===== src/rtl/sram_bank_responder.sv =====
// sram_bank_responder
//   A bank of Nums_SRAM independent single-clock SRAMs that serve the
//   dot-product memory controller. Every access moves Para_Deg consecutive
//   words starting at a base address, with modulo-Ram_Depth wrap. Read data
//   is registered and has a one-cycle valid pulse. Each SRAM has its own
//   zero-fill sweep, started by Mem_Clear.
//
// Ports
//   clk            clock
//   Mem_reset_n    asynchronous active-low reset
//   En_Chip_Select per-SRAM chip select
//   En_Read        per-SRAM read enable
//   En_Write       per-SRAM write enable
//   Addr_Read      per-SRAM read base address, slice i = [i*Addr_Width +: Addr_Width]
//   Addr_Write     per-SRAM write base address, same slicing
//   Data_In        write data, SRAM i word k = [(i*Para_Deg+k)*Data_Width +: Data_Width]
//   Mem_Clear      per-SRAM zero-fill request
//   Data_Out       registered read data, same slicing as Data_In
//   Data_Valid     one-cycle pulse when the Data_Out slice updates
//   Clear_Busy     high while the SRAM's zero-fill sweep runs
//
// Clear FSM (one per SRAM)
//   state    | meaning
//   IDLE     | accesses are accepted; Mem_Clear starts a sweep
//   CLEARING | zeroing Para_Deg words per cycle; accesses are dropped

module sram_bank_responder #(
    parameter int Addr_Width = 4,
    parameter int Ram_Depth  = 1 << Addr_Width,
    parameter int Nums_SRAM  = 3,
    parameter int Data_Width = 8,
    parameter int Para_Deg   = 2
) (
    input  logic                                      clk,
    input  logic                                      Mem_reset_n,
    input  logic [Nums_SRAM-1:0]                      En_Chip_Select,
    input  logic [Nums_SRAM-1:0]                      En_Read,
    input  logic [Nums_SRAM-1:0]                      En_Write,
    input  logic [Nums_SRAM*Addr_Width-1:0]           Addr_Read,
    input  logic [Nums_SRAM*Addr_Width-1:0]           Addr_Write,
    input  logic [Nums_SRAM*Para_Deg*Data_Width-1:0]  Data_In,
    input  logic [Nums_SRAM-1:0]                      Mem_Clear,
    output logic [Nums_SRAM*Para_Deg*Data_Width-1:0]  Data_Out,
    output logic [Nums_SRAM-1:0]                      Data_Valid,
    output logic [Nums_SRAM-1:0]                      Clear_Busy
);

    typedef enum logic {
        IDLE     = 1'b0,
        CLEARING = 1'b1
    } clr_state_t;

    // Base of the final sweep block, and the per-cycle sweep step.
    localparam logic [Addr_Width-1:0] LastBlock = Addr_Width'(Ram_Depth - Para_Deg);
    localparam logic [Addr_Width-1:0] Stride    = Addr_Width'(Para_Deg);

    for (genvar i = 0; i < Nums_SRAM; i++) begin : g_sram
        logic [Data_Width-1:0] mem [Ram_Depth];
        logic [Data_Width-1:0] rd_q [Para_Deg];
        clr_state_t            state;
        logic [Addr_Width-1:0] cnt;
        logic                  valid_q;
        logic [Addr_Width-1:0] rd_base;
        logic [Addr_Width-1:0] wr_base;
        logic                  rd_take;
        logic                  wr_take;

        assign rd_base = Addr_Read[i*Addr_Width +: Addr_Width];
        assign wr_base = Addr_Write[i*Addr_Width +: Addr_Width];
        assign rd_take = En_Chip_Select[i] & En_Read[i]  & (state == IDLE);
        assign wr_take = En_Chip_Select[i] & En_Write[i] & (state == IDLE);

        // Control state and read register. The read samples the array
        // before this edge's write lands, so overlapping accesses are
        // read-first.
        always_ff @(posedge clk or negedge Mem_reset_n) begin
            if (!Mem_reset_n) begin
                state   <= IDLE;
                cnt     <= '0;
                valid_q <= 1'b0;
                for (int k = 0; k < Para_Deg; k++) begin
                    rd_q[k] <= '0;
                end
            end else begin
                valid_q <= rd_take;
                if (rd_take) begin
                    for (int k = 0; k < Para_Deg; k++) begin
                        rd_q[k] <= mem[rd_base + Addr_Width'(k)];
                    end
                end
                case (state)
                    IDLE: begin
                        if (Mem_Clear[i]) begin
                            state <= CLEARING;
                            cnt   <= '0;
                        end
                    end
                    CLEARING: begin
                        if (cnt == LastBlock) begin
                            state <= IDLE;
                            cnt   <= '0;
                        end else begin
                            cnt <= cnt + Stride;
                        end
                    end
                    default: state <= IDLE;
                endcase
            end
        end

        // The array has no reset. A reset moves the FSM to IDLE at once,
        // so a sweep that is cut short leaves the unswept words intact.
        always_ff @(posedge clk) begin
            if (state == CLEARING) begin
                for (int k = 0; k < Para_Deg; k++) begin
                    mem[cnt + Addr_Width'(k)] <= '0;
                end
            end else if (wr_take) begin
                for (int k = 0; k < Para_Deg; k++) begin
                    mem[wr_base + Addr_Width'(k)] <= Data_In[(i*Para_Deg+k)*Data_Width +: Data_Width];
                end
            end
        end

        for (genvar k = 0; k < Para_Deg; k++) begin : g_word
            assign Data_Out[(i*Para_Deg+k)*Data_Width +: Data_Width] = rd_q[k];
        end

        assign Data_Valid[i] = valid_q;
        assign Clear_Busy[i] = (state == CLEARING);
    end

endmodule


===== config.mk =====
export PLATFORM = asap7
export DESIGN_NAME = sram_bank_responder
export DESIGN_NICKNAME = d
export VERILOG_FILES = /design/src/rtl/sram_bank_responder.sv
export SDC_FILE = /design/constraint.sdc
export NUM_CORES = 1
export LEC_CHECK = 0
export BUFFER_PORTS_ARGS = -buffer_cell BUFx2_ASAP7_75t_R
export CORE_ASPECT_RATIO = 0.7
export CORE_MARGIN = 0.5
export CORE_UTILIZATION = 36
export CORNER = TC
export CTS_CLUSTER_DIAMETER = 40
export DETAILED_ROUTE_END_ITERATION = 16
export PLACE_DENSITY = 0.57
export SLEW_MARGIN = 20
export SYNTH_ARGS = -nofsm -noshare
export SYNTH_HDL_FRONTEND = slang
export SYNTH_SLANG_ARGS = --single-unit

===== constraint.sdc =====
# times in ps, capacitances in fF
create_clock -name clk -period 415 [get_ports clk]
set_input_delay 83 -clock clk [delete_from_list [all_inputs] [get_ports clk]]
set_output_delay 83 -clock clk [all_outputs]
set_load 3 [all_outputs]

Word-level counts from Yosys, hierarchy flattened
Memory sizes are Yosys's and may differ from the RTL's. A register that Yosys moved wholly into a read port is not among the register bits.
Index checks and enable logic that the tools add are counted.

word-level totals
  bits in registers = 18
  latch bits = 0
  memory bits (writable) = 384
  ROM bits = 0
  input port bits = 86
  output and inout bits = 54
  word-level logic and storage cells = 108
  memories kept = 3

operators by class
  $add $sub $neg = 12
  multipliers = 0
  divide/modulo/power cells = 0
  $lt $le $gt $ge = 0
  eq/ne operators = 6
  shift-type cells = 0
  muxes and demuxes = 51
  bitwise logic cells = 15
  reduce and logical (&&, ||, !) cells = 12

memories
  memory         depth  bits a word  rd ports  clocked after Yosys merged registers in  wr ports  line  text
  g_sram[0].mem  16     8            2         2                                        2         58    logic [Data_Width-1:0] mem [Ram_Depth];
  g_sram[1].mem  16     8            2         2                                        2         58
  g_sram[2].mem  16     8            2         2                                        2         58

operator list
  operator             count
  $mux 4               12
  $mux 8               6
  $reduce_or 8->1      6
  $add 4x1->4 const B  9
  $mux 1               27
  $pmux 4 s2           3
  $add 4x2->4 const B  3
  $and 1x1->1          12
  $eq 4x4->1 const B   3
  $logic_not 1->1      6
  $ne 2x2->1 const B   3
  $pmux 1 s2           3
  $not 1->1            3

Longest topological paths before layout
Gate-level depths: netlist (run 1).

  word-level depth = 7
  gate-level depth with buffers = 10
  mapped depth without buffers = 5

Worst setup path before layout (run 1)
OpenSTA, ideal clock, no wires.

  kind = input to register
  from = input Addr_Write[10]
  to = memory g_sram[2].mem[9][7]
  library setup time = 18.9 ps
  data arrival time = 307.6 ps
  required time = 396.1 ps
  path slack = 88.6 ps
  cell stages on the path = 9
  path buffers = 4
  cells stage by stage = BUFx2 > AND4x1 > AO21x1 > BUFx3 > OR3x1 > BUFx3 > BUFx3 > NAND2x1 > OA21x2

RTL lines
  element             line  text
  start: declaration  40    input logic [Nums_SRAM*Addr_Width-1:0] Addr_Write,
  end: declaration    58

Worst setup path after layout (run 1)
  from = register g_sram[2].state
  to = output Clear_Busy[2]

RTL lines
  element                   line  text
  start: declaration        60    clr_state_t state;
  start signal: assignment  78    state <= IDLE;
  start signal: assignment  94    state <= CLEARING;
  start signal: assignment  100   state <= IDLE;
  end: declaration          45    output logic [Nums_SRAM-1:0] Clear_Busy

No word-level cell between the ends.

==> results of run 1 <==
## cells by family (layout without fill, tap and decap cells)
| logic type | Yosys count | after routing | synth area share |
|---|---|---|---|
| AOI/OAI and AO/OA | 1236 | 1236 | 0.353 |
| xor gates and xnor gates | 15 | 15 | 0.00593 |
| and+or+nand+nor | 1030 | 1030 | 0.228 |
| DFF | 447 | 447 | 0.335 |
| other | 1 | 63 | 0.000108 |
| buffers and inverters | 500 | 517 | 0.0779 |
## how the worst min path moves through the flow
stage | endpoint | cells past startpoint
4_1_cts | Data_Out[24]$_DFFE_PN0P_ | 2
2_1_floorplan | g_sram[0].mem[14][5]$_DFFE_PP_ | 1
3_3_place_gp | g_sram[0].mem[14][5]$_DFFE_PP_ | 1
5_1_grt | Data_Out[24]$_DFFE_PN0P_ | 2
3_5_place_dp | g_sram[0].mem[14][5]$_DFFE_PP_ | 1
6_report | Data_Out[24]$_DFFE_PN0P_ | 2
## layer usage
metal	track usage	vias to the layer above
M1	-	11498
M2	0.313	17998
M3	0.209	2165
M4	0.0407	178
M5	0.0118	2
M6	0.000887	0
M7	0	-
## layout make-up
| type | instances | area, sq um |
|---|---|---|
| Tie cell | 63 | 2.76 |
| Clock buffer | 38 | 10.6 |
| Tap cell | 258 | 7.52 |
| Fill cell | 5446 | 688 |
| Sequential cell | 447 | 136 |
| Inverter | 226 | 9.91 |
| Multi-Input combinational cell | 2281 | 238 |
| Timing Repair Buffer | 245 | 20.4 |
| Clock inverter | 8 | 1.08 |
## power by group
group	internal (mW)	total, mW	switching, mW	leakage [nW]
Sequential	2.49	3.14	0.650	99.4
Combinational	1.76	3.40	1.64	239
Clock	0.552	1.04	0.492	17.7
Total	4.80	7.58	2.78	356
## sequential cells by signal, summed over array words and instances (netlist names)
name and count:
Data_Out 48, g_sram.mem 384, g_sram.state 3, g_sram.cnt 9
g_sram.valid_q 3
## critical path: stages (launching register included)
cell and delay (ps):
DFFASRHQNx1 86, BUFx3 40, INVx1 37, BUFx2 37
## layout by cell type (no fill, tap or decap), drive strengths merged
master / synthesis / layout
AO31: 2 / 2
AND3: 92 / 92
BUF: 274 / 283
OR3: 81 / 81
OA221: 2 / 2
OR5: 3 / 3
AOI21: 84 / 84
CKINVDC: 0 / 1
AOI22: 21 / 21
AO21: 296 / 296
NAND3: 9 / 9
OR2: 23 / 23
AND4: 39 / 39
DFFASRHQN: 63 / 63
XOR2: 6 / 6
AOI221: 13 / 13
AO221: 52 / 52
OA21: 310 / 310
NAND2: 493 / 493
XNOR2: 9 / 9
OA222: 10 / 10
OA211: 206 / 206
AO222: 17 / 17
OAI21: 40 / 40
INV: 226 / 233
AO22: 53 / 53
OA22: 23 / 23
TIEHI: 1 / 63
AND5: 11 / 11
OR4: 19 / 19
AND2: 202 / 202
AO211: 9 / 9
OA33: 1 / 1
OAI22: 25 / 25
DFFHQN: 384 / 384
OA31: 25 / 25
NOR2: 58 / 58
AO32: 33 / 33
AOI211: 14 / 14
## through the flow
| step | worst slack, ps | power [mW] |
|---|---|---|
| finish | 29.7 | 7.58 |
| global route | 14.4 | 7.81 |
| CTS | 21.9 | 7.58 |
| detailed placement | 46.1 | 6.56 |
| global placement | 51.4 | 6.56 |
| floorplan | 88.6 | 6.04 |
==> results.md, run 1 <==
* Ports at 140
* Crit. Startpoint: g_sram[2].state$_DFF_PN0_
* DR top layer: M6
* I/O Buffers at 139
* Crit path max fanout at 8
* RSZ-0062 raised after global routing: false
* Postcts setup bufs at 0
* Post-route cell area at ~430 sq um
* Chip Height at 29.1 um
* M4 routed WL at 1480 um
* R2R Path End: g_sram[1].mem[0][2]$_DFFE_PP_
* Setup_tns at 0 ps
* Drt total wl at 12200 um
* Post-synthesis cell type count at 49
* Post-DP HPWL at 9210 um
* Vias in the first global route at 25990
* Max-slew violations at 0
* Worst Setup EP: Clear_Busy[2]
* Syn avg cell area at 0.126 sq um
* Post-route DRC at 0
* Max Cap Viol at 0
* Final period util at 0.928
* Clock Latency Late Sink at 106 ps
* Dpl cells at between 3000 and 4000
* Ant diodes at 0
* Yosys reg bits at 447
* Data arrival, critical path at 302 ps
* First-pass GRT wire length at 17100 um
* Hold Crit Class: input port to asynchronous set/reset pin
* Clock skew at approximately 14 ps
* Util after Layout at 0.383
* Avg Vias per Cell at 8.93
* Remaining Overflow, GRT at 0
* Critical path required time at between 300 and 400 ps
* CTS Buf Count at 25
* Startpoint Class: flip-flop
* Mapped cell area at ~400 sq um
* Synthesis-to-finish area growth at 5.06%
* Worst Tran Pin Value at 159 ps
* Longest Clk Path Bufs at 3
* Row count at 103
* DR iter-0 viols at 1032
* Slew margin rel. at 0.504
* Fin nets at 3375
* Final setup vio count at 0
* Yosys top cell area share at 0.276
* DRT Pass-1 Iters at 4
* WL M2 at 5210 um
* Post-synth top area cell: DFFHQNx1
* Count leader, synth: NAND2x1
* Top_reg_cell synth: DFFHQNx1
* Peak supply drop at 5.13 mV
* H-tree levels at 1
* CTS Root Cell: BUFx8
* Setup CP Type: flip-flop to primary output
* # hold bufs at CTS at 2
* Startpoint of the worst-slack reg-to-reg timing path: g_sram[1].state$_DFF_PN0_
* Tot GR Track Use at 0.117
* R2R Setup Slk at around 45 ps
* Warnings from Yosys at 1
* Final min period at roughly 390 ps
* CTS tree: done
* Initial Utilization at 0.364
* Pwr/cell area at roughly 18000 mW/mm^2
* Cts repair resizes at 0
* Die Width at 41.1 um
* GPL Wtd Cong at 0.621
* P_leak at 356 nW
* Largest net degree at the start of global routing at between 70 and 80
* Post-Syn Instances at 3229
* Worst r2r path cells at 6
* Maximum clock rate at 2600 MHz
* Synth async-reset ratio at 0.141
* Core Box Area at between 0.001 and 0.0015 sq mm
* Top post-synthesis cells by area: DFFHQNx1, NAND2x1, OA21x2
* Routed Antenna Nets at 0
* Final std cells w/o fill at 3566
* Routed len/inst at about 3.4 um
* Dpl cell area at 415 sq um
* Routed vias at 31841
* Worst setup EP type: primary output
* Clock transition at the registers of the reported paths at 18 ps
* DIE AREA at 0.00120 sq mm
* Sink Count at 447
* Endpoints failing hold at 0
* Top cells by count, synth: NAND2x1, DFFHQNx1, OA21x2, AO21x1, INVx1
* M3 wire length at 5300 um
* Sequential fraction of the synthesis area at 0.335
* Status: finished clean
* Worst Hold Slack at about 6.1 ps
* Share of post-route cells with drive strength above 1 at 0.355
No activity file was read; power rests on OpenSTA's default activity.
==> run 2: changes to the inputs <==
==> constraint.sdc (replaced) <==
# times in ps, capacitances in fF
create_clock -name clk -period 415 [get_ports clk]
set_input_delay 20.75 -clock clk [delete_from_list [all_inputs] [get_ports clk]]
set_output_delay 20.75 -clock clk [all_outputs]
set_load 3 [all_outputs]
==> results.md, run 2 (synthesis gave the netlist of run 1 again) <==
* Status: finished clean (unchanged)
* Largest net degree at the start of global routing at 118 (was 77)
* Dpl cells at 3484 (was 3518)
* Data arrival, critical path at 486 ps (was 302 ps)
* Final Total Pwr at 7.64 mW (was 7.58 mW)
* Most common cell after layout, fill and taps aside: NAND2x1 (unchanged)
* Worst path top cell family by delay: simple AND/OR/NAND/NOR gates (was buffers and inverters)
* Crit-path most repeated cell: BUFx2
* Crit path max fanout at 30 (was 8)
* Die Width at 41.1 um (unchanged)
* H-tree levels at 1 (unchanged)
* GPL Wtd Cong at 0.624 (was 0.621)
* Worst path cell trace: AND3x1 -> BUFx3 -> NAND2x1 -> AND2x2 -> AO32x1 -> BUFx2 -> AO22x2 -> BUFx2 (was BUFx3 -> INVx1 -> BUFx2)
* Chip Height at 29.1 um (unchanged)
* Sink Count at 447 (unchanged)
* DR iter-0 viols at 948 (was 1032)
* I/O Buffers at 139 (unchanged)
* Final setup vio count at 0 (unchanged)
* Row count at 103 (unchanged)
* Initial Utilization at 0.364 (unchanged)
* R2R Path End: g_sram[0].mem[8][2]$_DFFE_PP_ (was g_sram[1].mem[0][2]$_DFFE_PP_)
* Clock skew at 18.6 ps (was 14.3 ps)
* CTS Buf Count at 26 (was 25)
* Core Box Area at 0.00111 sq mm (unchanged)
* Post-DP HPWL at 9050 um (was 9210 um)
* CP bufs+invs at 3 (unchanged)
* Largest reg by FF count: g_sram.mem (unchanged)
* Avg Vias per Cell at 8.73 (was 8.93)
* Endpoints failing hold at 0 (unchanged)
* Ports at 140 (unchanged)
* P_leak at 370 nW (was 356 nW)
* Hold Crit Class: input port to asynchronous set/reset pin (unchanged)
* Routed len/inst at 3.30 um (was 3.42 um)
* Tot GR Track Use at 0.119 (was 0.117)
* Clock transition at the registers of the reported paths at 20 ps (was 18 ps)
* Setup_tns at 0 ps (unchanged)
* Ant diodes at 0 (unchanged)
* Critical-path top delay cell: AND3x1 (was DFFASRHQNx1)
* Drt total wl at 12400 um (was 12200 um)
* Longest Clk Path Bufs at 3 (unchanged)
* Max Cap Viol at 0 (unchanged)
* DRT Pass-1 Iters at 4 (unchanged)
* Cts repair resizes at 0 (unchanged)
* Fin nets at 3560 (was 3375)
* Pwr/cell area at 17400 mW/mm^2 (was 17800 mW/mm^2)
* Remaining Overflow, GRT at 0 (unchanged)
* RSZ-0062 raised after global routing: false (unchanged)
* Setup CP Type: flip-flop to flip-flop (was flip-flop to primary output)
* Worst r2r path cells at 8 (was 6)
* Final std cells w/o fill at 3752 (was 3566)
* Maximum clock rate at 2600 MHz (about the same)
* Max-slew violations at 0 (unchanged)
* Postcts setup bufs at 0 (unchanged)
* Startpoint of the worst-slack reg-to-reg timing path: g_sram[0].state$_DFF_PN0_ (was g_sram[1].state$_DFF_PN0_)
* Most frequent cells in the layout: NAND2x1, DFFHQNx1, BUFx2 (was NAND2x1, DFFHQNx1, OA21x2)
* Routed Antenna Nets at 0 (unchanged)
* Post-route DRC at 0 (unchanged)
* Vias in the first global route at 27232 (was 25990)
* Clock Latency Late Sink at 110 ps (was 106 ps)
* CTS Root Cell: BUFx8 (unchanged)
* Synthesis-to-finish area growth at 8.41% (was 5.06%)
* DIE AREA at 0.00120 sq mm (unchanged)
* Worst Tran Pin Value at 226 ps (was 159 ps)
* Final min period at 385 ps (about the same)
* First-pass GRT wire length at 17500 um (was 17100 um)
* Worst setup EP type: flip-flop (was primary output)
* Max reg flops at 384 (unchanged)
* CP max stage delay at 66 ps (was 86 ps)
* Critical path required time at 517 ps (was 332 ps)
* CTS tree: done (unchanged)
* Slew margin rel. at 0.294 (was 0.504)
* # hold bufs at CTS at 220 (was 2)
* Share of post-route cells with drive strength above 1 at 0.389 (was 0.355)
* Startpoint Class: flip-flop (unchanged)
* Fillers at 5482 (was 5446)
* Routed vias at 32765 (was 31841)
* Final period util at 0.927 (was 0.928)
* Peak supply drop at 5.53 mV (was 5.13 mV)
* R2R Setup Slk at 30 ps (was 45 ps)
==> run 2: cell types whose count changed in the layout (fill, tap and decap cells not counted), moves of 2 or more <==
cell    delta
BUFx6f     -6
BUFx3     -28
INVx3      +2
BUFx2    +216
==> run 2: final cells by class <==
type / instances / area [sq um] / share of cell area
multi-input cells: 2281 / 238 / 0.542
flip-flops and latches: 447 / 136 / 0.309
repair buffers: 429 / 33.2 / 0.0754
clock buffers: 39 / 11.0 / 0.0249
inverters: 226 / 9.91 / 0.0225
well taps: 258 / 7.52 / 0.0171
tie cells: 63 / 2.76 / 0.00626
clock inverters: 9 / 1.49 / 0.00338
==> run 2: power breakdown <==
part           internal, mW  leakage [nW]  switching (mW)  total, mW
Clock                 0.577          18.5           0.500       1.08
Sequential             2.49          99.4           0.627       3.11
Combinational          1.80           252            1.65       3.45
==> run 2: stage by stage <==
stage / hold WS [ps] / cell area (sq um) / util / setup slack [ps]
2_1_floorplan: -0.413 / 409 / - / 106
3_3_place_gp: 40.7 / 411 / 0.369 / 61.5
3_5_place_dp: 40.6 / 411 / 0.369 / 59.5
4_1_cts: 0.440 / 440 / 0.395 / 40.6
5_1_grt: 1.25 / 440 / 0.395 / 21.3
6_report: 2.91 / 440 / 0.395 / 30.3
==> run 2: worst max path at each step <==
stage,startpoint,endpoint,slack [ps],cells after the start
floorplan,g_sram[2].state$_DFF_PN0_,g_sram[2].mem[2][6]$_DFFE_PP_,106,8
global placement,g_sram[0].state$_DFF_PN0_,g_sram[0].mem[4][0]$_DFFE_PP_,61,6
detailed placement,g_sram[0].state$_DFF_PN0_,g_sram[0].mem[4][0]$_DFFE_PP_,59,6
CTS,g_sram[0].state$_DFF_PN0_,g_sram[0].mem[8][2]$_DFFE_PP_,41,8
global route,g_sram[0].state$_DFF_PN0_,g_sram[0].mem[8][2]$_DFFE_PP_,21,8
finish,g_sram[0].state$_DFF_PN0_,g_sram[0].mem[8][2]$_DFFE_PP_,30,8
==> run 2: metal layers <==
layer  wire length, um  global-route usage
M2                5180               0.318
M3                5360               0.214
M4                1640              0.0416
M5                 192              0.0121
M6                   4                   0
M7                   0                   0
==> run 2: worst reg2reg max path: cells and delay by family (launching register included) <==
family / cells / stage delay [ps]
AOI/OAI and AO/OA: 2 / 69
buffers and inverters: 3 / 105
DFF: 1 / 60
and+or+nand+nor: 3 / 143
